File: config.mk
export PLATFORM = ihp-sg13g2
export DESIGN_NAME = dmem_arbiter
export DESIGN_NICKNAME = d
export VERILOG_FILES = /design/src/rtl/dmem_arb_pkg.sv /design/src/rtl/dmem_arb_wait_cnt.sv /design/src/rtl/dmem_arbiter.sv
export SDC_FILE = /design/constraint.sdc
export NUM_CORES = 1
export LEC_CHECK = 0
export BUFFER_PORTS_ARGS = -buffer_cell sg13g2_buf_2
export CORE_MARGIN = 20
export CORE_UTILIZATION = 39
export CTS_BUF_LIST = sg13g2_buf_16
export CTS_CLUSTER_SIZE = 6
export DETAILED_ROUTE_END_ITERATION = 8
export GPL_TIMING_DRIVEN = 0
export PLACE_DENSITY = 0.78
export SLEW_MARGIN = 20
export SYNTH_ARGS = -nofsm -noshare
export SYNTH_HDL_FRONTEND = slang
export SYNTH_SLANG_ARGS = --single-unit
File: constraint.sdc
create_clock -name clk_i -period 1.31 [get_ports clk_i]
set_input_delay 0 -clock clk_i [delete_from_list [all_inputs] [get_ports clk_i]]
set_output_delay 0 -clock clk_i [all_outputs]
set_load 0.01 [all_outputs]
File: src/rtl/dmem_arb_pkg.sv
// Shared types and constants for the data-memory arbiter.
package dmem_arb_pkg;

  localparam int unsigned MAX_WAIT_DEFAULT = 4;
  localparam int unsigned WAIT_CNT_W       = 8;

  typedef enum logic [1:0] {
    ARB_PIPE = 2'd0,
    ARB_AUX  = 2'd1,
    ARB_HOLD = 2'd2
  } arb_state_e;

endpackage

File: src/rtl/dmem_arb_wait_cnt.sv
// Saturating starvation counter; atMax_o rises once the count has sat at MAX_WAIT
// for a full waiting cycle, so the forced grant lands MAX_WAIT+1 cycles after the wait starts.
module dmem_arb_wait_cnt
  import dmem_arb_pkg::*;
#(
  parameter int unsigned MAX_WAIT = MAX_WAIT_DEFAULT
) (
  input  logic clk_i,
  input  logic reset_ni,
  input  logic clr_i,
  input  logic inc_i,
  output logic atMax_o
);

  localparam logic [WAIT_CNT_W-1:0] MaxCnt = WAIT_CNT_W'(MAX_WAIT);

  logic [WAIT_CNT_W-1:0] cntQ;
  logic                  atMaxQ;

  always_ff @(posedge clk_i or negedge reset_ni) begin
    if (!reset_ni) begin
      cntQ   <= '0;
      atMaxQ <= 1'b0;
    end else if (clr_i) begin
      cntQ   <= '0;
      atMaxQ <= 1'b0;
    end else if (inc_i) begin
      if (cntQ == MaxCnt) atMaxQ <= 1'b1;
      else                cntQ   <= cntQ + WAIT_CNT_W'(1);
    end
  end

  assign atMax_o = atMaxQ;

endmodule

File: src/rtl/dmem_arbiter.sv
// Arbiter between the pipeline MEM stage and an auxiliary requester for the data memory.
// Optional performance counters are enabled with DMEM_ARB_PERF_EN.
module dmem_arbiter
  import dmem_arb_pkg::*;
#(
  parameter int unsigned MAX_WAIT = MAX_WAIT_DEFAULT,
  parameter int unsigned AW       = 32,
  parameter int unsigned DW       = 32
) (
  input  logic          clk_i,
  input  logic          reset_ni,
  input  logic          pipe_re_i,
  input  logic          pipe_we_i,
  input  logic [AW-1:0] pipe_addr_i,
  input  logic [DW-1:0] pipe_wdata_i,
  output logic [DW-1:0] pipe_rdata_o,
  output logic          stall_o,
  input  logic          aux_req_i,
  input  logic          aux_we_i,
  input  logic [AW-1:0] aux_addr_i,
  input  logic [DW-1:0] aux_wdata_i,
  output logic          aux_gnt_o,
  output logic          aux_rvalid_o,
  output logic [DW-1:0] aux_rdata_o,
`ifdef DMEM_ARB_PERF_EN
  output logic [31:0]   perf_stall_cnt_o,
  output logic [31:0]   perf_aux_gnt_cnt_o,
`endif
  output logic          mem_re_o,
  output logic          mem_we_o,
  output logic [AW-1:0] mem_addr_o,
  output logic [DW-1:0] mem_wdata_o,
  input  logic [DW-1:0] mem_rdata_i
);

  arb_state_e stateQ, stateD;
  logic       pipeBusy, auxGnt, forced, atMax, forcedRdQ;

  assign pipeBusy = pipe_re_i | pipe_we_i;
  // Gated by reset so the memory sees no enables while reset is held.
  assign auxGnt   = reset_ni & aux_req_i &
                    (!pipeBusy | (atMax & (stateQ != ARB_HOLD)));
  assign forced   = auxGnt & pipeBusy;

  assign aux_gnt_o    = auxGnt;
  assign stall_o      = forced;
  assign pipe_rdata_o = mem_rdata_i;

  assign mem_re_o    = reset_ni & (auxGnt ? !aux_we_i : pipe_re_i);
  assign mem_we_o    = reset_ni & (auxGnt ?  aux_we_i : pipe_we_i);
  assign mem_addr_o  = auxGnt ? aux_addr_i  : pipe_addr_i;
  assign mem_wdata_o = auxGnt ? aux_wdata_i : pipe_wdata_i;

  dmem_arb_wait_cnt #(.MAX_WAIT(MAX_WAIT)) u_wait_cnt (
    .clk_i   (clk_i),
    .reset_ni(reset_ni),
    .clr_i   (auxGnt | !aux_req_i),
    .inc_i   (aux_req_i & pipeBusy & !auxGnt),
    .atMax_o (atMax)
  );

  // Next state; a forced read keeps aux off the port one extra cycle via ARB_HOLD.
  always_comb begin
    stateD = ARB_PIPE;
    if (auxGnt && !aux_we_i)  stateD = ARB_AUX;
    else if (forced)          stateD = ARB_HOLD;
    else if (auxGnt)          stateD = ARB_PIPE;
    else if (stateQ == ARB_AUX && forcedRdQ && aux_req_i && pipeBusy)
                              stateD = ARB_HOLD;
  end

  always_ff @(posedge clk_i or negedge reset_ni) begin
    if (!reset_ni) begin
      stateQ       <= ARB_PIPE;
      forcedRdQ    <= 1'b0;
      aux_rvalid_o <= 1'b0;
      aux_rdata_o  <= '0;
    end else begin
      stateQ       <= stateD;
      forcedRdQ    <= forced & !aux_we_i;
      aux_rvalid_o <= auxGnt & !aux_we_i;
      if (auxGnt && !aux_we_i) aux_rdata_o <= mem_rdata_i;
    end
  end

`ifdef DMEM_ARB_PERF_EN
  logic [31:0] perfStallQ, perfGntQ;

  always_ff @(posedge clk_i or negedge reset_ni) begin
    if (!reset_ni) begin
      perfStallQ <= '0;
      perfGntQ   <= '0;
    end else begin
      if (forced) perfStallQ <= perfStallQ + 32'd1;
      if (auxGnt) perfGntQ   <= perfGntQ + 32'd1;
    end
  end

  assign perf_stall_cnt_o   = perfStallQ;
  assign perf_aux_gnt_cnt_o = perfGntQ;
`endif

endmodule

==> summary.txt, run 1 <==
Status
  – Status: finished clean

CTS
  – Cts bufs inserted: 9
  – Sink Count: 44
  – Worst-Skew Late Latency: 0.16 ns
  – Clock Path Buffers: 2
  – Clk slew on worst S/H paths: 0.02 ns
  – Root buffer cell: buf_16
  – CTS tree: done
  – # H-tree levels: 3

Global routing
  – Number of global-route vias before repair: 3072
  – Global route total overflow: 0
  – Largest net degree at the start of global routing: 9
  – Global-route wire length before repair: 25830 um
  – Antenna violations before repair: 0
  – Gr usage total: 0.1034

STA
  – Setup repair after global routing missed its margin: true
  – Hold Slack: 0.03310 ns
  – Fin. max-slew vios: 0
  – Fmax: 802.2 MHz
  – Hold Fails Final Rpt: 0
  – Rel. slew slack: 0.8853
  – Clk_skew: 0.002159 ns
  – Final clock period utilization by the worst path: 0.9516
  – Least-Margin Pin Slew: 0.2875 ns
  – Max-fanout violation count: 0
  – Tmin final: 1.247 ns
  – Final setup fails: 0

Floorplan
  – Tapcells: 0
  – Core area: 0.01231 sq mm
  – Row count: 29
  – DIE HEIGHT: 152.6 um
  – Die Width: 152.6 um
  – Total die area: 0.02329 sq mm
  – # IOs: 299
  – Starting density of the core: 0.4016

Setup path
  – Crit path max fanout: 8
  – Critical path class: register to output pin
  – Delay of the slowest critical-path stage: 0.20 ns
  – Critical Path Slowest Stage Cell: dfrbpq_2
  – CP top delay family: buffers and inverters
  – Critical Path End Type: output pin
  – Crit path launch type: register
  – Worst path required time: 1.31 ns
  – Worst-path cell chain: and2_1 -> a22oi_1 -> nor2_2 -> buf_8 -> buf_16 -> buf_16 -> buf_16 -> mux2_1 -> buf_2
  – Crit path top cell by count: buf_16
  – Signal arrival time at the worst endpoint: 1.25 ns
  – CP Buf/Inv Count: 5

Final layout
  – Fillers: 536
  – N_diodes: 0
  – Share of layout cells above drive strength 1: 0.5763
  – Synth-to-Final Area Change: 75.82%
  – Final Net Count: 747
  – Final Util: 0.7060

Yosys
  – Largest family of logic cells by synthesized area: multiplexers
  – Post-Synthesis Net Count: 411
  – Sequential element share of the synthesized area: 0.4360
  – Mean area per synthesized cell: 20.18 sq um
  – Simple-gate portion of the synthesized area: 0.07376
  – FF+latch count, synth: 44
  – Area of the mapped netlist: 0.004944 sq mm
  – Synth Instances: 245
  – XOR/XNOR Fraction of Synth Area: 0.02055
  – Post-synthesis mux area share: 0.3523
  – Synthesis Warnings: 1
  – Post-synthesis compound-gate area fraction: 0.01943
  – Synth unique cells: 24

Placement
  – Detailed Place HPWL: 16450 um
  – Placer Congestion: 0.6990
  – Port bufs: 298

Hold path
  – Type of the most critical hold path: input port to register

Route
  – TritonRoute pass-1 iters: 4
  – Total Wirelength: 18850 um
  – DRC violations left: 0
  – Antenna viol nets, final: 0
  – WL/cell: 32.33 um
  – Vias per cell: 5.053
  – Vias: 2946
  – Detailed Route Iter0 Violations: 105

Run
  – Max-cap check violation count: 0

Power
  – Tot Pwr: 4.650 mW
  – Pwr/cell area: 535.0 mW/mm^2
  – P_leak: 322.0 nW
  – Peak VDD IR: 0.004924 V
## cell usage in the layout (no fill, tap or decap), types with 2 or more instances in the layout
cell / count
buf_2: 298
mux2_1: 96
buf_1: 45
dfrbpq_1: 41
buf_16: 19
nor2_1: 11
inv_1: 8
buf_8: 8
buf_4: 6
xnor2_1: 6
nor2b_1: 5
nor3_1: 4
o21ai_1: 4
nand2_1: 4
nand2b_1: 3
a22oi_1: 3
nand3_1: 3
a21oi_1: 3
nor4_1: 3
dfrbpq_2: 3
nor2_2: 2
and2_1: 2
## cell type report
| cell class | instances | area (sq um) | area share |
|---|---|---|---|
| timing repair buffer | 325 | 3221 | 0.3705 |
| inverter | 4 | 21.77 | 0.002505 |
| sequential | 44 | 2161 | 0.2486 |
| clock buffer | 9 | 408.2 | 0.04696 |
| clock inverter | 4 | 21.77 | 0.002505 |
| buffer | 43 | 555.2 | 0.06387 |
| multi-input combinational | 154 | 2304 | 0.2651 |
## metal layers
layer	global-route usage	wire length (um)	vias to the layer above	share of wire
Metal2	0.2444	9357	1357	0.50
Metal4	0.001761	257	0	0.014
Metal5	0	0	-	0
Metal3	0.1753	9237	50	0.49
Metal1	-	-	1539	-
## synthesized netlist by cell type
cell / count / area share
a21oi_1: 3 / 0.0055
a22oi_1: 3 / 0.0066
and2_1: 2 / 0.0037
buf_1: 32 / 0.047
buf_2: 2 / 0.0037
buf_8: 9 / 0.043
dfrbpq_1: 44 / 0.44
inv_1: 4 / 0.0044
mux2_1: 96 / 0.35
nand2_1: 4 / 0.0059
nand2b_1: 3 / 0.0055
nand3_1: 3 / 0.0055
nand4_1: 1 / 0.0022
nor2_1: 11 / 0.016
nor2_2: 2 / 0.0044
nor2b_1: 5 / 0.0092
nor3_1: 4 / 0.0073
nor4_1: 3 / 0.0066
o21ai_1: 4 / 0.0073
or2_1: 1 / 0.0018
or3_1: 1 / 0.0026
or4_1: 1 / 0.0029
xnor2_1: 6 / 0.018
xor2_1: 1 / 0.0029
## per-stage QoR
stage	worst slack, ns	instance area (sq um)	cells	setup TNS, ns
floorplan	0.3209	4944	245	0
global placement	-0.2001	7648	543	-13.80
finish	0.06337	8693	583	0
global route	-0.01590	8693	583	-0.03369
detailed placement	-1.050	7786	562	-84.50
CTS	0.0008427	8392	577	0
## path summary, 6_finish.rpt
kind / startpoint / to / slack [ns] / cells past startpoint
setup / recovery: u_wait_cnt.atMax_o / mem_wdata_o[14] / 0.06 / 9
hold / removal: aux_req_i / u_wait_cnt.cntQ[2] / 0.03 / 3
setup reg to reg: u_wait_cnt.atMax_o / aux_rdata_o[29] / 0.08 / 8
hold reg to reg: aux_rdata_o[15] / aux_rdata_o[15] / 0.31 / 1
max in group asynchronous: reset_ni / aux_rdata_o[3] / 0.73 / 3
min in group asynchronous: reset_ni / u_wait_cnt.cntQ[4] / 0.06 / 1
## what timing repair did
item                                    CTS  global route
cloned                                    0             0
hold buffers                              1             0
endpoints found under the setup margin  109            70
endpoints found under the hold margin     1             0
gates resized for setup                  32            18
setup buffers                             2             6
pin swaps                                 2             3
## cell families after synthesis
group,Yosys count
AO/OA/AOI/OAI,10
XOR/XNOR,7
buffers and inverters,47
flip-flops,44
multiplexers,96
AND/OR/NAND/NOR,41
## flip-flops by register name (all words and copies together), names as in the netlist
name                cells
forcedRdQ               1
stateQ                  2
u_wait_cnt.atMax_o      1
u_wait_cnt.cntQ         8
aux_rdata_o            32
## worst reg2reg max path: stages (launching register included)
cell and delay (ns):
dfrbpq_2 0.20, and2_1 0.12, a22oi_1 0.09, buf_1 0.11, nor2b_1 0.07, buf_4 0.14, buf_8 0.09, buf_4 0.12
mux2_1 0.17
## power breakdown
| part | internal (mW) | total, mW | switching, mW |
|---|---|---|---|
| combinational | 0.596 | 1.00 | 0.404 |
| clock | 1.01 | 1.42 | 0.418 |
| sequential | 2.14 | 2.23 | 0.0837 |
| total | 3.74 | 4.65 | 0.906 |
Note: power is estimated with default switching activity, not from simulation.
==> run 2: changes to the inputs <==
BUFFER_PORTS_ARGS = not set   (was -buffer_cell sg13g2_buf_2)
CORE_UTILIZATION = 40   (was 39)
DONT_BUFFER_PORTS = 1   (was not set)
PLACE_DENSITY = 0.52   (was 0.78)
==> run 2 against run 1 <==
Compared with the run above:
- the flow now finishes with violations (fanout limit)
- wire length fell by 24%
- via count fell by 35%
- total power fell by 8.8%
- clock skew rose by 0.0048 ns
- cell count fell by 45%
- cell area fell by 26%
- critical endpoint is now mem_addr_o[10]
==> summary.txt, run 2 (same netlist as run 1, synthesis figures left out) <==
Final layout
  – Final Util: 0.5464 (-0.1596)
  – Biggest register: aux_rdata_o
  – Most common cell after layout, fill and taps aside: mux2_1
  – Share of layout cells above drive strength 1: 0.1160 (-0.4603)
  – Largest registers: aux_rdata_o (32), u_wait_cnt.cntQ (8), stateQ (2)
  – N_diodes: 0 (unchanged)
  – Synth-to-Final Area Change: 29.69%
  – Max reg flops: 32 (unchanged)
  – Non-filler cells, final: 319 (-45%)
  – Fillers: 588 (+9.7%)
  – Most frequent cells in the layout: mux2_1 (96), buf_1 (45), dfrbpq_1 (42)
  – Final Net Count: 483 (-35%)

Global routing
  – Gr usage total: 0.07853 (-0.02483)
  – Global-route wire length before repair: 18810 um (-27%)
  – Antenna violations before repair: 0 (unchanged)
  – Number of global-route vias before repair: 1999 (-35%)
  – Largest net degree at the start of global routing: 50 (+41)
  – Global route total overflow: 0 (unchanged)

Power
  – Power share of the sequential group: 0.547 (+0.068)
  – Tot Pwr: 4.243 mW (-8.8%)
  – Net switching power figure: 0.7770 mW (-14%)
  – Logic pwr share: 0.118 (-0.097)
  – Pint: 3.465 mW (-7.5%)
  – P_leak: 398.8 nW (+24%)
  – Sw frac: 0.1831 (-0.01159)
  – Peak VDD IR: 0.006762 V (+37%)
  – Clock network fraction of total power: 0.335 (+0.029)
  – Pwr/cell area: 661.7 mW/mm^2 (+24%)

Placement
  – Dpl ws: -0.1981 ns (+0.8523 ns)
  – Cell total after placement: 255 (-55%)
  – Detailed Place HPWL: 11910 um (-28%)
  – Placer Congestion: 0.6060 (-13%)
  – Port bufs: 0 (-100%)

Setup path
  – Critical Path End Type: output pin
  – Crit path max fanout: 8 (unchanged)
  – Crit path launch type: register
  – Critical path class: register to output pin
  – Worst path required time: 1.31 ns (about the same)
  – Signal arrival time at the worst endpoint: 1.27 ns (+0.02 ns)

Route
  – Detailed Route Iter0 Violations: 47 (-55%)
  – WL/cell: 45.00 um (+39%)
  – TritonRoute pass-1 iters: 4 (unchanged)
  – Total Wirelength: 14350 um (-24%)
  – Vias: 1917 (-35%)
  – DRC violations left: 0 (unchanged)
  – Antenna viol nets, final: 0 (unchanged)
  – Vias per cell: 6.009 (+19%)

Floorplan
  – # IOs: 299 (unchanged)
  – Row count: 28 (-3.4%)
  – Die Width: 151.2 um (-0.93%)
  – DIE HEIGHT: 151.2 um (-0.93%)
  – Core area: 0.01174 sq mm (-4.7%)
  – Total die area: 0.02286 sq mm (-1.8%)
  – Starting density of the core: 0.4213 (+0.01974)
  – Tapcells: 0 (unchanged)

STA
  – Fmax: 788.8 MHz (-1.7%)
  – Max-fanout violation count: 1 (+1)
  – Hold Fails Final Rpt: 0 (unchanged)
  – Setup repair after global routing missed its margin: true
  – Worst Setup Slack, final: 0.04227 ns (-0.02110 ns)
  – Final setup fails: 0 (unchanged)
  – Least-Margin Pin Slew: 0.3078 ns (+0.02029 ns)
  – Rel. slew slack: 0.8772 (-0.008090)
  – Clk_skew: 0.006956 ns (+0.004796 ns)
  – Fin. max-slew vios: 0 (unchanged)
  – Final clock period utilization by the worst path: 0.9677 (+0.01610)
  – Tmin final: 1.268 ns (+0.02110 ns)
  – Hold Slack: 0.01435 ns (-0.01875 ns)

CTS
  – # H-tree levels: 3 (unchanged)
  – Worst-Skew Late Latency: 0.16 ns (about the same)
  – Sink Count: 44 (unchanged)
  – Clock Path Buffers: 2 (unchanged)
  – Cts bufs inserted: 9 (unchanged)
  – Root buffer cell: buf_16
  – Clk slew on worst S/H paths: 0.02 ns (about the same)
  – CTS tree: done

Run
  – Max-cap check violation count: 0 (unchanged)

Hold path
  – Type of the most critical hold path: input port to register

Status
  – Status: finished, violations left
  – Failing checks: fanout limit
-- run 2: cell count changes in the layout (fill, tap and decap cells not counted), sizes merged --
cell	before	now
dlygate4sd3	1	36
buf	376	77
-- run 2: timing repair --
item,in CTS,in global routing
gates resized for setup,17,17
pin swaps,2,3
endpoints found under the setup margin,82,72
endpoints found under the hold margin,80,44
hold buffers,36,1
setup buffers,9,6
-- run 2: final cells by class --
| cell class | count | area, sq um | share of cell area |
|---|---|---|---|
| inverters | 4 | 21.77 | 0.003396 |
| clock buffers | 9 | 408.2 | 0.06367 |
| multi-input cells | 154 | 2308 | 0.3599 |
| flip-flops and latches | 44 | 2159 | 0.3367 |
| repair buffers | 61 | 1031 | 0.1607 |
| plain buffers | 43 | 462.7 | 0.07216 |
| clock inverters | 4 | 21.77 | 0.003396 |
-- run 2: through the flow --
step,TNS (ns),instance area [sq um]
floorplan,0,4944
global placement,0,4944
detailed placement,-4.969,5017
CTS,-0.01570,6153
global route,-1.050,6412
finish,0,6412
-- run 2: final timing paths --
kind                                         start            endpoint  slack (ns)  cells past startpoint
max in group asynchronous                 reset_ni           forcedRdQ        1.22                      1
min in group asynchronous                 reset_ni     aux_rdata_o[24]        0.06                      1
worst max-delay path                     stateQ[0]      mem_addr_o[10]        0.04                      9
worst min-delay path                     aux_req_i  u_wait_cnt.cntQ[7]        0.01                      3
worst min register to register  u_wait_cnt.atMax_o  u_wait_cnt.atMax_o        0.31                      2
worst max register to register           stateQ[0]      aux_rdata_o[2]        0.09                      7
-- run 2: metal layers --
layer / vias to the layer above / GRT usage / wire [um]
Metal1: 1010 / - / -
Metal2: 887 / 0.2031 / 7705
Metal3: 20 / 0.1205 / 6481
Metal4: 0 / 0 / 167
Metal5: - / 0 / 0
-- run 2: worst max-delay path, stage by stage, from the launching register on --
cell	delay [ns]
dfrbpq_2	0.21
nand2b_1	0.11
a22oi_1	0.14
buf_1	0.12
nor2_2	0.05
buf_8	0.09
buf_16	0.08
buf_8	0.08
buf_16	0.08
mux2_1	0.17
-- run 2: power groups by stage --
stage / clock (mW) / sequential (mW) / combinational [mW]
after floorplan: 0 / 2.27 / 0.331
after global placement: 0 / 2.34 / 0.378
after detailed placement: 0 / 2.34 / 0.392
after CTS: 1.45 / 2.34 / 0.463
after global routing: 1.49 / 2.35 / 0.540
final: 1.42 / 2.32 / 0.501
==> run 3: changes to the inputs <==
CORE_UTILIZATION = 35   (was 40)
MAX_ROUTING_LAYER = Metal4   (was not set)
PLACE_DENSITY = not set   (was 0.52)
PLACE_DENSITY_LB_ADDON = 0.2   (was not set)
==> run 3 against run 2 <==
Compared with the run above:
- the run still ends with fanout limit unresolved
- clock power is essentially flat
- non-clock buffer count shrank 3
- sequential share of layout area shrank 0.30 points
- highest routed layer unchanged
==> summary.txt, run 3 (same netlist as run 1, synthesis figures left out) <==
STA
  – Fin. max-slew vios: 0 (unchanged)
  – Fmax: 802.4 MHz (+1.7%)
  – Final clock period utilization by the worst path: 0.9514 (-0.01635)
  – Setup TNS Final: 0 ns (unchanged)
  – Final setup fails: 0 (unchanged)
  – Least-Margin Pin Slew: 0.3175 ns (+0.009701 ns)
  – Rel. slew slack: 0.8734 (-0.003869)
  – Setup repair after global routing missed its margin: true
  – Max-fanout violation count: 1 (unchanged)
  – Tmin final: 1.246 ns (-0.02141 ns)
  – Hold Fails Final Rpt: 0 (unchanged)
  – Clk_skew: 0.001223 ns (-0.005733 ns)
  – Hold Slack: 0.005991 ns (-0.008359 ns)

Setup path
  – Register-to-Register Path Depth: 8 (+1)
  – Worst path required time: 1.35 ns (+0.04 ns)
  – Worst-path cell chain: and2_1 -> a22oi_1 -> buf_1 -> nor2b_1 -> buf_8 -> buf_8 -> buf_4 -> mux2_1
  – Crit path top cell by count: buf_8
  – Critical Path Start: u_wait_cnt.atMax_o
  – Reg2reg end: aux_rdata_o[0]
  – Crit path max fanout: 8 (unchanged)
  – Flop2flop setup slack: 0.06 ns (-0.03 ns)
  – Worst r2r src: u_wait_cnt.atMax_o
  – CP Buf/Inv Count: 4 (-1)
  – CP endpoint: aux_rdata_o[0]
  – WP depth: 8 (-1)
  – Critical path class: register to register
  – CP top delay family: buffers and inverters
  – Critical Path Slowest Stage Cell: dfrbpq_2
  – Delay of the slowest critical-path stage: 0.20 ns (about the same)
  – Signal arrival time at the worst endpoint: 1.28 ns (about the same)
  – Crit path launch type: register
  – Critical Path End Type: register

Floorplan
  – Total die area: 0.02523 sq mm (+10%)
  – Tapcells: 0 (unchanged)
  – Starting density of the core: 0.3677 (-0.05356)
  – Die Width: 158.9 um (+5.1%)
  – Row count: 30 (+7.1%)
  – Core area: 0.01344 sq mm (+15%)
  – DIE HEIGHT: 158.9 um (+5.1%)
  – # IOs: 299 (unchanged)

Placement
  – Placer Congestion: 0.8391 (+38%)
  – Cell total after placement: 255 (unchanged)
  – Port bufs: 0 (unchanged)
  – Placement Cell Area: 0.005017 sq mm (unchanged)
  – Detailed Place HPWL: 12450 um (+4.5%)

Final layout
  – Final Net Count: 480 (-0.62%)
  – N_diodes: 0 (unchanged)
  – Cell area after layout: 0.006470 sq mm (+0.91%)
  – Max reg flops: 32 (unchanged)
  – Most frequent cells in the layout: mux2_1 (92), buf_1 (44), dfrbpq_1 (42)
  – Most common cell after layout, fill and taps aside: mux2_1
  – Synth-to-Final Area Change: 30.86%
  – Biggest register: aux_rdata_o
  – Share of layout cells above drive strength 1: 0.1329 (+0.01692)
  – Fillers: 717 (+22%)
  – Non-filler cells, final: 316 (-0.94%)
  – Largest registers: aux_rdata_o (32), u_wait_cnt.cntQ (8), stateQ (2)

Route
  – Metal3 Wirelength: 6619 um (+2.1%)
  – Total Wirelength: 15040 um (+4.8%)
  – DRC violations left: 0 (unchanged)
  – Max Used Layer: Metal4
  – Vias: 1994 (+4.0%)
  – Antenna viol nets, final: 0 (unchanged)
  – Detail Route Metal4 WL: 5 um (-97%)
  – TritonRoute pass-1 iters: 4 (unchanged)
  – WL Metal2: 8419 um (+9.3%)
  – Detailed Route Iter0 Violations: 46 (-2.1%)
  – Vias per cell: 6.310 (+5.0%)
  – WL/cell: 47.60 um (+5.8%)

Global routing
  – Antenna violations before repair: 0 (unchanged)
  – Largest net degree at the start of global routing: 50 (unchanged)
  – Global route total overflow: 0 (unchanged)
  – Number of global-route vias before repair: 2222 (+11%)
  – Global-route wire length before repair: 20670 um (+9.9%)
  – Gr usage total: 0.1064 (+0.02788)

CTS
  – CTS tree: done
  – # H-tree levels: 3 (unchanged)
  – Cts bufs inserted: 9 (unchanged)
  – Worst-Skew Late Latency: 0.16 ns (about the same)
  – Clock Path Buffers: 2 (unchanged)
  – Sink Count: 44 (unchanged)
  – Clk slew on worst S/H paths: 0.02 ns (about the same)
  – Root buffer cell: buf_16

Run
  – Max-cap check violation count: 0 (unchanged)

Power
  – Tot Pwr: 4.249 mW (+0.14%)
  – P_leak: 505.7 nW (+27%)
  – Sw frac: 0.1834 (+0.0002409)
  – Pint: 3.469 mW (+0.11%)
  – Peak VDD IR: 0.01202 V (+78%)
  – Net switching power figure: 0.7792 mW (+0.28%)
  – Logic pwr share: 0.120 (+0.002)
  – Pwr/cell area: 656.7 mW/mm^2 (-0.76%)
  – Clock network fraction of total power: 0.334 (about the same)
  – Power share of the sequential group: 0.546 (about the same)

Hold path
  – Type of the most critical hold path: input port to register

Status
  – Status: finished, violations left
  – Failing checks: fanout limit
## run 3: through the flow
step / utilization / worst slack [ns]
detailed placement: 0.3731 / -0.2984
CTS: 0.4559 / 0.001507
global placement: 0.3677 / 0.1673
floorplan: - / 0.3209
global route: 0.4812 / -0.02162
finish: 0.4812 / 0.06368
## run 3: final cells by class
type | count | area, sq um | area share
Sequential cell | 44 | 2159 | 0.3337
Inverter | 4 | 21.77 | 0.003365
Multi-Input combinational cell | 154 | 2319 | 0.3584
Timing Repair Buffer | 58 | 1041 | 0.1610
Clock inverter | 4 | 21.77 | 0.003365
Clock buffer | 9 | 408.2 | 0.06310
Buffer | 43 | 499.0 | 0.07712
## run 3: worst register-to-register path: stages, from the launching register on
cell and delay (ns):
dfrbpq_2 0.20, and2_1 0.10, a22oi_1 0.12, buf_1 0.10
nor2b_1 0.10, buf_8 0.12, buf_8 0.08, buf_4 0.12
mux2_1 0.18
## run 3: worst min path at each step
stage               startpoint            endpoint  slack (ns)  cells past startpoint
floorplan             aux_we_i           forcedRdQ        0.05                      1
global placement      aux_we_i           forcedRdQ        0.06                      1
detailed placement    aux_we_i           forcedRdQ        0.07                      1
CTS                   reset_ni      aux_rdata_o[9]       -0.06                      0
global route         pipe_we_i  u_wait_cnt.cntQ[0]        0.01                      3
finish               pipe_we_i  u_wait_cnt.cntQ[0]       0.006                      3
## run 3: timing repair
action | CTS | global route
gates cloned | 0 | 0
hold buffers | 34 | 1
setup endpoints to repair | 84 | 80
endpoints found under the hold margin | 79 | 44
setup buffers | 7 | 7
pin swaps | 2 | 2
gates resized for setup | 22 | 24
## run 3: power by group through the flow
stage | Combinational, mW | Clock (mW) | Sequential, mW
final | 0.511 | 1.42 | 2.32
after global routing | 0.547 | 1.49 | 2.35
after CTS | 0.461 | 1.44 | 2.33
after detailed placement | 0.394 | 0 | 2.34
after global placement | 0.383 | 0 | 2.34
after floorplan | 0.331 | 0 | 2.27
## run 3: routing by layer
metal,up-vias,GRT usage
Metal1,1011,-
Metal2,981,0.1910
Metal3,2,0.1231
Metal4,0,0
Metal5,-,-
